**src/rtl/parking_gate_sensor_if.sv**
```systemverilog
// Lane sensor bundle: raw beam-break inputs toward the gate front end and the
// qualified passage / status outputs toward the parking controller.
interface parking_gate_sensor_if;
    logic beam_a;
    logic beam_b;
    logic car_enter;
    logic car_exit;
    logic lane_busy;
    logic fault;

    modport master (
        output beam_a,
        output beam_b,
        input  car_enter,
        input  car_exit,
        input  lane_busy,
        input  fault
    );

    modport slave (
        input  beam_a,
        input  beam_b,
        output car_enter,
        output car_exit,
        output lane_busy,
        output fault
    );
endinterface

```
**src/rtl/parking_gate_sensor.sv**
```systemverilog
// Gate lane front end: synchronises and debounces the two IR beams, decodes the
// beam order into entry/exit passages and emits one stretched pulse per car.
//
// state  | meaning
// IDLE   | lane clear, waiting for a beam
// EN_A   | entering, street beam only
// EN_AB  | entering, both beams blocked
// EN_B   | entering, lot beam only
// EX_B   | exiting, lot beam only
// EX_BA  | exiting, both beams blocked
// EX_A   | exiting, street beam only
// FAULT  | illegal order or stall, wait for lane to clear
module parking_gate_sensor #(
    parameter int DEBOUNCE_CYCLES = 4,
    parameter int TIMEOUT_CYCLES  = 64,
    parameter int PULSE_CYCLES    = 1
) (
    input  logic                 clk_in,
    input  logic                 reset,
    parking_gate_sensor_if.slave lane
);

    localparam int DBW = $clog2(DEBOUNCE_CYCLES + 1);
    localparam int TOW = $clog2(TIMEOUT_CYCLES + 1);
    localparam int PW  = $clog2(PULSE_CYCLES + 1);

    typedef enum logic [2:0] {
        IDLE  = 3'd0,
        EN_A  = 3'd1,
        EN_AB = 3'd2,
        EN_B  = 3'd3,
        EX_B  = 3'd4,
        EX_BA = 3'd5,
        EX_A  = 3'd6,
        FAULT = 3'd7
    } state_t;

    // Bit 1 carries beam A, bit 0 beam B, so filt_q reads directly as {fa,fb}.
    logic [1:0]          meta_q;
    logic [1:0]          sync_q;
    logic [1:0]          filt_q;
    logic [1:0]          filt_d;
    logic [1:0][DBW-1:0] db_cnt_q;
    logic [1:0][DBW-1:0] db_cnt_d;

    state_t              state_q;
    state_t              state_d;
    logic [TOW-1:0]      to_cnt_q;
    logic [TOW-1:0]      to_cnt_d;
    logic                timeout_hit;

    logic                enter_q;
    logic                enter_d;
    logic                exit_q;
    logic                exit_d;
    logic [PW-1:0]       str_cnt_q;
    logic [PW-1:0]       str_cnt_d;
    logic                done_enter;
    logic                done_exit;

    logic                lane_busy_q;
    logic                fault_q;

    always_ff @(posedge clk_in) begin
        if (reset) begin
            meta_q <= '0;
            sync_q <= '0;
        end else begin
            meta_q <= {lane.beam_a, lane.beam_b};
            sync_q <= meta_q;
        end
    end

    // The counter reaches DEBOUNCE_CYCLES first; the filtered value follows one
    // cycle later, giving the synced level DEBOUNCE_CYCLES+1 samples of hold.
    always_comb begin
        filt_d   = filt_q;
        db_cnt_d = '0;
        for (int i = 0; i < 2; i++) begin
            if (sync_q[i] != filt_q[i]) begin
                if (db_cnt_q[i] == DBW'(DEBOUNCE_CYCLES)) begin
                    filt_d[i] = sync_q[i];
                end else begin
                    db_cnt_d[i] = db_cnt_q[i] + 1'b1;
                end
            end
        end
    end

    always_ff @(posedge clk_in) begin
        if (reset) begin
            filt_q   <= '0;
            db_cnt_q <= '0;
        end else begin
            filt_q   <= filt_d;
            db_cnt_q <= db_cnt_d;
        end
    end

    assign timeout_hit = (to_cnt_q == TOW'(TIMEOUT_CYCLES - 1));

    always_comb begin
        state_d    = state_q;
        done_enter = 1'b0;
        done_exit  = 1'b0;
        unique case (state_q)
            IDLE: begin
                case (filt_q)
                    2'b10:   state_d = EN_A;
                    2'b01:   state_d = EX_B;
                    2'b11:   state_d = FAULT;
                    default: state_d = IDLE;
                endcase
            end
            EN_A: begin
                case (filt_q)
                    2'b11:   state_d = EN_AB;
                    2'b00:   state_d = IDLE;
                    2'b01:   state_d = FAULT;
                    default: state_d = EN_A;
                endcase
            end
            EN_AB: begin
                case (filt_q)
                    2'b01:   state_d = EN_B;
                    2'b10:   state_d = EN_A;
                    2'b00:   state_d = FAULT;
                    default: state_d = EN_AB;
                endcase
            end
            EN_B: begin
                case (filt_q)
                    2'b00: begin
                        state_d    = IDLE;
                        done_enter = 1'b1;
                    end
                    2'b11:   state_d = EN_AB;
                    2'b10:   state_d = FAULT;
                    default: state_d = EN_B;
                endcase
            end
            EX_B: begin
                case (filt_q)
                    2'b11:   state_d = EX_BA;
                    2'b00:   state_d = IDLE;
                    2'b10:   state_d = FAULT;
                    default: state_d = EX_B;
                endcase
            end
            EX_BA: begin
                case (filt_q)
                    2'b10:   state_d = EX_A;
                    2'b01:   state_d = EX_B;
                    2'b00:   state_d = FAULT;
                    default: state_d = EX_BA;
                endcase
            end
            EX_A: begin
                case (filt_q)
                    2'b00: begin
                        state_d   = IDLE;
                        done_exit = 1'b1;
                    end
                    2'b11:   state_d = EX_BA;
                    2'b01:   state_d = FAULT;
                    default: state_d = EX_A;
                endcase
            end
            FAULT: begin
                if (filt_q == 2'b00) begin
                    state_d = IDLE;
                end
            end
            default: state_d = IDLE;
        endcase

        // A stall only wins when no legal move is happening this cycle.
        if ((state_d == state_q) && (state_q != IDLE) && (state_q != FAULT) && timeout_hit) begin
            state_d = FAULT;
        end
    end

    always_comb begin
        to_cnt_d = to_cnt_q;
        if ((state_d != state_q) || (state_q == IDLE) || (state_q == FAULT)) begin
            to_cnt_d = '0;
        end else if (to_cnt_q != TOW'(TIMEOUT_CYCLES)) begin
            to_cnt_d = to_cnt_q + 1'b1;
        end
    end

    // A completion always reloads the stretch and silences the opposite pulse.
    always_comb begin
        enter_d   = enter_q;
        exit_d    = exit_q;
        str_cnt_d = str_cnt_q;
        if (enter_q || exit_q) begin
            if (str_cnt_q >= PW'(PULSE_CYCLES)) begin
                enter_d   = 1'b0;
                exit_d    = 1'b0;
                str_cnt_d = '0;
            end else begin
                str_cnt_d = str_cnt_q + 1'b1;
            end
        end
        if (done_enter) begin
            enter_d   = 1'b1;
            exit_d    = 1'b0;
            str_cnt_d = PW'(1);
        end else if (done_exit) begin
            enter_d   = 1'b0;
            exit_d    = 1'b1;
            str_cnt_d = PW'(1);
        end
    end

    always_ff @(posedge clk_in) begin
        if (reset) begin
            state_q     <= IDLE;
            to_cnt_q    <= '0;
            enter_q     <= 1'b0;
            exit_q      <= 1'b0;
            str_cnt_q   <= '0;
            lane_busy_q <= 1'b0;
            fault_q     <= 1'b0;
        end else begin
            state_q     <= state_d;
            to_cnt_q    <= to_cnt_d;
            enter_q     <= enter_d;
            exit_q      <= exit_d;
            str_cnt_q   <= str_cnt_d;
            lane_busy_q <= (state_d != IDLE);
            fault_q     <= (state_d == FAULT);
        end
    end

    assign lane.car_enter = enter_q;
    assign lane.car_exit  = exit_q;
    assign lane.lane_busy = lane_busy_q;
    assign lane.fault     = fault_q;

endmodule

```
**src/flat_wrapper.sv**
```systemverilog
// flat-port wrapper written by rule: the top's interface ports become plain ports
module parking_gate_sensor_flat 
#(
    parameter int DEBOUNCE_CYCLES = 4,
    parameter int TIMEOUT_CYCLES  = 64,
    parameter int PULSE_CYCLES    = 1
)
  (clk_in, reset, lane_beam_a, lane_beam_b, lane_car_enter, lane_car_exit, lane_lane_busy, lane_fault);
  parking_gate_sensor_if lane_i ();
  input  logic clk_in;
  input  logic reset;
  input wire logic [$bits(lane_i.beam_a)-1:0] lane_beam_a;
  input wire logic [$bits(lane_i.beam_b)-1:0] lane_beam_b;
  output wire logic [$bits(lane_i.car_enter)-1:0] lane_car_enter;
  output wire logic [$bits(lane_i.car_exit)-1:0] lane_car_exit;
  output wire logic [$bits(lane_i.lane_busy)-1:0] lane_lane_busy;
  output wire logic [$bits(lane_i.fault)-1:0] lane_fault;
  assign lane_i.beam_a = lane_beam_a;
  assign lane_i.beam_b = lane_beam_b;
  assign lane_car_enter = lane_i.car_enter;
  assign lane_car_exit = lane_i.car_exit;
  assign lane_lane_busy = lane_i.lane_busy;
  assign lane_fault = lane_i.fault;
  parking_gate_sensor #(.DEBOUNCE_CYCLES(DEBOUNCE_CYCLES), .TIMEOUT_CYCLES(TIMEOUT_CYCLES), .PULSE_CYCLES(PULSE_CYCLES)) u_core (.clk_in(clk_in), .reset(reset), .lane(lane_i));
endmodule
```
**config.mk**
```make
export PLATFORM = ihp-sg13g2
export DESIGN_NAME = parking_gate_sensor_flat
export DESIGN_NICKNAME = d
export VERILOG_FILES = /design/src/rtl/parking_gate_sensor_if.sv /design/src/rtl/parking_gate_sensor.sv /design/src/flat_wrapper.sv
export SDC_FILE = /design/constraint.sdc
export NUM_CORES = 1
export LEC_CHECK = 0
export ABC_AREA = 1
export BUFFER_PORTS_ARGS = -buffer_cell sg13g2_buf_2
export CAP_MARGIN = 40
export CORE_UTILIZATION = 60
export DETAILED_ROUTE_END_ITERATION = 7
export PLACE_DENSITY = 0.92
export SLEW_MARGIN = 40
export SYNTH_ARGS = -nofsm -noshare
export SYNTH_HDL_FRONTEND = slang
export SYNTH_SLANG_ARGS = --single-unit
```
**constraint.sdc**
```tcl
create_clock -name clk_in -period 1.6 [get_ports clk_in]
set_input_delay 0.32 -clock clk_in [delete_from_list [all_inputs] [get_ports clk_in]]
set_output_delay 0.32 -clock clk_in [all_outputs]
set_load 0.01 [all_outputs]
```
==> summary.txt, run 1 <==
Global route
  – First-pass GRT wire length: 6520 microns
  – Global-route congestion overflow total: 0
  – Total routing resource utilization after global routing: 0.0566
  – Antenna violations before repair: 0
  – Pin count of the biggest net entering global routing: 9
  – Vias in the first global route: 1213

Pwr
  – Portion of total power attributed to combinational logic: 0.018
  – Switching power: 0.000137 W
  – Pwr/cell area: 377 nW/um^2
  – Leakage: 93.1 nW
  – Internal Dissipation: 0.000981 W
  – Switching share of total power: 0.123
  – Maximum vdd ir drop: 2.45 mV
  – Share of power burned in registers: 0.816
  – Power share of the clock group: 0.167

Critical path
  – Reg-to-reg slack, setup: 120 ps
  – Reg-to-reg endpoint: u_core.to_cnt_q[3]
  – Type of the worst setup path: reg -> reg
  – Critical path, cell by cell: buf_1, nand2_1, nand2_1, nand2_1, nor3_1, a21oi_1, nand3_1, nand2_1, nand2_2, nand2_2, nor3_1
  – Setup crit end kind: flop
  – Launch point of the worst reg-to-reg path: u_core.state_q[0]
  – CP max stage cell: sg13g2_dfrbpq_1
  – Maximum net fanout on the critical path: 7
  – Cell family contributing the most delay on the critical path: simple AND/OR/NAND/NOR gates
  – Number of buffers and inverters on the critical path: 1
  – Most numerous cell on the critical path: sg13g2_nand2_1
  – Req. time, crit path: 1670 ps
  – Number of cells traversed by the worst register-to-register path: 11
  – Arrival time of data at the critical path endpoint: 1550 ps
  – Startpoint type of the worst setup path: flop
  – Delay contributed by the slowest stage of the critical path: 270 ps

Synth
  – Synth Flop Type: sg13g2_dfrbpq_1
  – Post-synth design cell area: 2720 sq um
  – Number of register bits inferred by synthesis: 27
  – Warnings, synthesis: 1
  – Number of distinct library cell variants in the gate-level netlist after synthesis: 22
  – Post-Syn Instances: 181
  – Mean cell area of the mapped netlist: 15.0 sq um
  – Sequential element share of the synthesized area: 0.486

Cells and area
  – Antenna fix cells: 0
  – Number of filler instances in the final layout: 213
  – Share of final-layout standard cells stronger than drive strength 1: 0.155
  – Area added between synthesis and finish: 8.86%
  – Fin nets: 224
  – Share of the core filled with cells: 0.691

Placed design
  – Placer congestion estimate: 0.472
  – Count of input and output buffers: 7
  – Post-DP HPWL: 2910 microns
  – Pre-CTS setup slack: 153 ps

Job
  – Maxcap violations: 0

Routing
  – Initial DRT Pass Iterations: 4
  – Final wirelength: 3590 microns
  – Wire per inst: 16.4 microns
  – Remaining design rule violation count: 0
  – Number of vias in the routed layout: 1140
  – Number of vias per cell after detailed routing: 5.21
  – Number of nets still failing antenna checks after routing: 0
  – First-iteration detailed-routing DRC count: 84

Clock tree
  – Clock sink total: 27
  – Total CTS buffers: 5
  – Clock Latency Late Sink: 200 ps
  – Maximum level of the CTS H-tree: 2
  – Maximum clock path buffer count: 2
  – Number of buffers inserted for hold repair after clock tree synthesis: 0
  – Clock tree root buffer cell: sg13g2_buf_2
  – Clock slew seen by the registers of the worst setup and hold paths: 70 ps
  – Number of setup buffers added after CTS: 0
  – CTS tree: built

Timing
  – Pins Over Slew Limit: 0
  – Number of setup violations in the final report: 0
  – Least setup slack across all paths after layout: 124 ps
  – Final clock skew: 4.04 ps
  – Maximum achievable frequency: 0.677 GHz
  – Pins over their fanout limit: 0
  – Final hold violation count: 0
  – Transition at the pin with the smallest max-transition slack: 188 ps
  – Worst relative slew slack: 0.925
  – Final period utilization: 0.923
  – Setup repair after global routing missed its margin: true
  – Final Critical Period: 1480 ps

Hold path
  – Cells on Worst Hold Path: 2
  – Hold path endpoint: u_core.meta_q[0]
  – Startpoint of the worst hold path: lane_beam_b
  – Worst min path class: in -> reg

Floorplanning
  – Overall die area: 10500 sq um
  – Core area: 4290 sq um
  – Well-Tap Cells: 0
  – Starting Density: 0.635
  – X dimension of the die: 102 microns
  – Number of placed I/O pins: 8
  – Number of placement rows: 17
  – Die H: 102 microns

Run status
  – Status: complete, no violations
kinds of logic after synthesis:
| kind of cell | Yosys count | share of synthesized area |
|---|---|---|
| and+or+nand+nor | 102 | 0.320 |
| AOI/OAI and AO/OA | 15 | 0.0506 |
| DFF | 27 | 0.486 |
| other | 1 | 0.00266 |
| buffers and inverters | 24 | 0.0766 |
| xor gates and xnor gates | 12 | 0.0640 |
synthesized netlist by cell type, drive strengths merged (3+ instances only):
cell type	instances	area, sq um
nand3	12	109
nor2	25	200
dfrbpq	27	1320
inv	19	107
nand2b	5	45.4
buf	5	102
a21oi	11	99.8
xnor2	8	116
nor3	15	151
o21ai	3	27.2
xor2	4	58.1
nor2b	4	36.3
nand2	39	312
worst register-to-register path, stage delays in order, from the launching register on:
cell and delay [ps]:
sg13g2_dfrbpq_1 270, sg13g2_buf_1 160, sg13g2_nand2_1 80, sg13g2_nand2_1 60, sg13g2_nand2_1 80, sg13g2_nor3_1 140
sg13g2_a21oi_1 80, sg13g2_nand3_1 110, sg13g2_nand2_1 100, sg13g2_nand2_2 40, sg13g2_nand2_2 110, sg13g2_nor3_1 120
routing by layer:
metal   wire [microns]  track usage
Metal4              79            0
Metal3            1570       0.0832
Metal5               0            0
Metal2            1940        0.153
area by class of cell:
class / count / area (sq um) / area share
Inverter: 19 / 107 / 0.0361
Tie cell: 27 / 196 / 0.0661
Timing Repair Buffer: 11 / 94.3 / 0.0318
Clock inverter: 1 / 5.44 / 0.00184
Clock buffer: 5 / 45.4 / 0.0153
Sequential cell: 27 / 1330 / 0.448
Multi-Input combinational cell: 129 / 1190 / 0.401
repair_timing:
item | CTS | global route
resized for setup | 0 | 5
hold endpoints to repair | 0 | 0
setup endpoints to repair | 0 | 8
cells in the final DEF (no fill, tap or decap), drive strengths merged, types with 3 or more instances in the layout:
| master | Yosys | final |
|---|---|---|
| a21oi | 11 | 11 |
| inv | 19 | 20 |
| nand2b | 5 | 5 |
| nor2 | 25 | 25 |
| tiehi | 1 | 27 |
| xor2 | 4 | 4 |
| dfrbpq | 27 | 27 |
| nor2b | 4 | 4 |
| nand2 | 39 | 39 |
| o21ai | 3 | 3 |
| nor3 | 15 | 15 |
| xnor2 | 8 | 8 |
| buf | 5 | 16 |
| nand3 | 12 | 12 |
registers in the layout, summed over array words and instances (netlist names), 2 cells and up:
register,flops
u_core.state_q,3
u_core.db_cnt_q,6
u_core.to_cnt_q,7
u_core.meta_q,2
u_core.filt_q,2
u_core.sync_q,2
worst max path at each step:
| stage | start | endpoint | slack [ps] | cells after the start |
|---|---|---|---|---|
| after CTS | u_core.state_q[2] | u_core.lane.fault | 120 | 11 |
| after floorplan | u_core.to_cnt_q[1] | u_core.to_cnt_q[5] | 440 | 11 |
| final | u_core.state_q[0] | u_core.to_cnt_q[3] | 120 | 11 |
| after detailed placement | u_core.state_q[2] | u_core.to_cnt_q[3] | 150 | 12 |
| after global placement | u_core.filt_q[1] | u_core.to_cnt_q[3] | 240 | 12 |
| after global routing | u_core.state_q[0] | u_core.lane.fault | -5 | 11 |
metrics by stage:
step	power [W]	setup TNS, ps	area, sq um	std cells	hold slack, ps
CTS	0.00113	0	2950	219	247
finish	0.00112	0	2960	219	261
floorplan	0.000943	0	2910	207	245
global route	0.00116	-5.22	2960	219	221
global placement	0.000948	0	2900	213	248
detailed placement	0.000949	0	2900	213	251
power groups by stage:
| stage | combinational, W | sequential (W) | clock, W |
|---|---|---|---|
| 2_1_floorplan | 0.0000140 | 0.000929 | 0 |
| 3_3_place_gp | 0.0000182 | 0.000930 | 0 |
| 3_5_place_dp | 0.0000187 | 0.000930 | 0 |
| 4_1_cts | 0.0000187 | 0.000911 | 0.000197 |
| 5_1_grt | 0.0000235 | 0.000908 | 0.000225 |
| 6_report | 0.0000197 | 0.000912 | 0.000186 |
Power figures use the tool's default switching activity.
==> run 2, diff against run 1 <==
--- a/config.mk
+++ b/config.mk
@@ -10,8 +10,10 @@
 export CAP_MARGIN = 40
 export CORE_UTILIZATION = 60
 export DETAILED_ROUTE_END_ITERATION = 7
+export GPL_TIMING_DRIVEN = 0
 export PLACE_DENSITY = 0.92
 export SLEW_MARGIN = 40
 export SYNTH_ARGS = -nofsm -noshare
 export SYNTH_HDL_FRONTEND = slang
 export SYNTH_SLANG_ARGS = --single-unit
+export TNS_END_PERCENT = 100
==> summary.txt, run 2 (synthesized netlist as in run 1, its figures left out) <==
Run status
  – Status: complete, no violations

Timing
  – Final clock skew: 8.88 ps (+4.84 ps)
  – Number of setup violations in the final report: 0 (unchanged)
  – Maximum achievable frequency: 0.675 GHz (-0.36%)
  – Final period utilization: 0.926 (+0.00330)
  – Pins Over Slew Limit: 0 (unchanged)
  – Transition at the pin with the smallest max-transition slack: 185 ps (-2.87 ps)
  – Worst relative slew slack: 0.926 (+0.00115)
  – Pins over their fanout limit: 0 (unchanged)
  – Final Critical Period: 1480 ps (+5.28 ps)
  – Final hold violation count: 0 (unchanged)

Critical path
  – Maximum net fanout on the critical path: 8 (+1)
  – Arrival time of data at the critical path endpoint: 1560 ps (about the same)
  – Number of cells traversed by the worst register-to-register path: 12 (+1)
  – Setup crit end kind: flop
  – Type of the worst setup path: reg -> reg
  – Req. time, crit path: 1670 ps (about the same)
  – Startpoint type of the worst setup path: flop

Clock tree
  – Clock sink total: 27 (unchanged)
  – Clock Latency Late Sink: 200 ps (about the same)
  – Maximum clock path buffer count: 2 (unchanged)
  – Maximum level of the CTS H-tree: 2 (unchanged)
  – CTS tree: built
  – Total CTS buffers: 5 (unchanged)
  – Clock slew seen by the registers of the worst setup and hold paths: 80 ps (about the same)
  – Clock tree root buffer cell: sg13g2_buf_2
  – Number of buffers inserted for hold repair after clock tree synthesis: 0 (unchanged)

Cells and area
  – Share of final-layout standard cells stronger than drive strength 1: 0.181 (+0.0254)
  – Fin nets: 232 (+3.6%)
  – Share of the core filled with cells: 0.725 (+0.0330)
  – Final Instance Area: 3110 sq um (+4.8%)
  – Area added between synthesis and finish: 14.1%
  – Largest registers ranked by flip-flop count: u_core.to_cnt_q (7), u_core.db_cnt_q (6), u_core.state_q (3)
  – Leading cell type in the layout, fill and taps excluded: sg13g2_nand2_1
  – Commonest cells after routing, fill and taps aside: sg13g2_nand2_1, sg13g2_tiehi, sg13g2_dfrbpq_1, sg13g2_nor2_1, sg13g2_inv_1
  – Antenna fix cells: 0 (unchanged)
  – Max FFs per register: 7 (unchanged)
  – Register with the highest flop count: u_core.to_cnt_q

Floorplanning
  – Die H: 102 microns (unchanged)
  – Number of placed I/O pins: 8 (unchanged)
  – X dimension of the die: 102 microns (unchanged)
  – Well-Tap Cells: 0 (unchanged)
  – Starting Density: 0.635 (unchanged)
  – Number of placement rows: 17 (unchanged)
  – Overall die area: 10500 sq um (unchanged)
  – Core area: 4290 sq um (unchanged)

Placed design
  – Post-DP HPWL: 3020 microns (+3.6%)
  – Instance area at placement: 3000 sq um (+3.5%)
  – Count of input and output buffers: 7 (unchanged)
  – Placer congestion estimate: 0.472 (about the same)

Global route
  – Pin count of the biggest net entering global routing: 9 (unchanged)
  – Global-route congestion overflow total: 0 (unchanged)
  – First-pass GRT wire length: 6960 microns (+6.6%)
  – Antenna violations before repair: 0 (unchanged)
  – Total routing resource utilization after global routing: 0.0598 (+0.00317)
  – Vias in the first global route: 1241 (+2.3%)

Pwr
  – Maximum vdd ir drop: 4.01 mV (+64%)
  – Leakage: 84.1 nW (-9.7%)
  – Pwr/cell area: 363 nW/um^2 (-3.9%)

Hold path
  – Cells on Worst Hold Path: 2 (unchanged)
  – Worst min path class: in -> reg

Job
  – Maxcap violations: 0 (unchanged)

Routing
  – Wire per inst: 17.4 microns (+5.9%)
  – Number of vias in the routed layout: 1221 (+7.1%)
  – Number of nets still failing antenna checks after routing: 0 (unchanged)
  – Final wirelength: 3950 microns (+9.8%)
  – Number of vias per cell after detailed routing: 5.38 (+3.3%)
  – First-iteration detailed-routing DRC count: 107 (+27%)
  – Initial DRT Pass Iterations: 4 (unchanged)
  – Remaining design rule violation count: 0 (unchanged)
==> run 2: cell types whose count changed in the layout (fill, tap and decap cells not counted) <==
cell,change
sg13g2_inv_1,-1
sg13g2_buf_8,+4
sg13g2_nor2_1,-1
sg13g2_nor3_1,-1
sg13g2_buf_1,+2
sg13g2_inv_2,+1
sg13g2_buf_4,+1
sg13g2_nor3_2,+1
sg13g2_dfrbpq_1,+2
sg13g2_dfrbpq_2,-2
sg13g2_nor2_2,+1
sg13g2_buf_2,+1
==> run 2: area by class of cell <==
class	count	area [sq um]
tie	27	196
clock buffer	5	45.4
timing repair buffer	14	125
sequential	27	1320
fill	225	1180
buffer	5	102
inverter	19	109
multi-input combinational	129	1200
clock inverter	1	5.44
==> run 2: per-stage QoR <==
step / setup slack, ps / total power, W / std cells / TNS (ps) / hold WS, ps
after floorplan: 444 / 0.000943 / 207 / 0 / 245
after global placement: 239 / 0.000948 / 214 / 0 / 248
after detailed placement: 52.5 / 0.000949 / 218 / 0 / 250
after CTS: 32.7 / 0.00113 / 224 / 0 / 247
after global routing: -22.9 / 0.00116 / 227 / -66.5 / 223
final: 118 / 0.00113 / 227 / 0 / 255
==> run 2: repair_timing <==
action	in CTS	in global routing
setup buffers	0	3
setup endpoints to repair	0	12
gates resized for setup	0	9
==> run 2: final timing paths <==
check / start / end / slack [ps]
min: lane_beam_a / u_core.meta_q[1] / 260
max: u_core.filt_q[0] / u_core.to_cnt_q[6] / 120
max reg2reg: u_core.filt_q[0] / u_core.to_cnt_q[6] / 120
min reg2reg: u_core.meta_q[0] / u_core.sync_q[0] / 280
==> run 2: power breakdown <==
| part | switching (W) | internal (W) | total (W) |
|---|---|---|---|
| sequential | 0.00000193 | 0.000909 | 0.000911 |
| clock | 0.000130 | 0.0000648 | 0.000195 |
| combinational | 0.0000139 | 0.00000631 | 0.0000202 |
| total | 0.000146 | 0.000980 | 0.00113 |
==> run 2: per-layer routing <==
| metal | vias up | routed length (microns) | global-route usage |
|---|---|---|---|
| Metal5 | - | 0 | 0 |
| Metal4 | 0 | 237 | 0.00513 |
| Metal3 | 49 | 1640 | 0.0880 |
| Metal2 | 514 | 2070 | 0.156 |
| Metal1 | 658 | - | - |
==> run 2: critical path: stages (launching register included) <==
cell and delay, ps:
sg13g2_dfrbpq_1 210, sg13g2_buf_8 70, sg13g2_buf_2 130, sg13g2_xor2_1 140
sg13g2_nand2b_1 70, sg13g2_nand2_1 40, sg13g2_nand3_1 130, sg13g2_xnor2_1 120
sg13g2_nand3_1 80, sg13g2_nand2_2 70, sg13g2_nand2_1 50, sg13g2_nand2_2 110
sg13g2_nor3_1 130
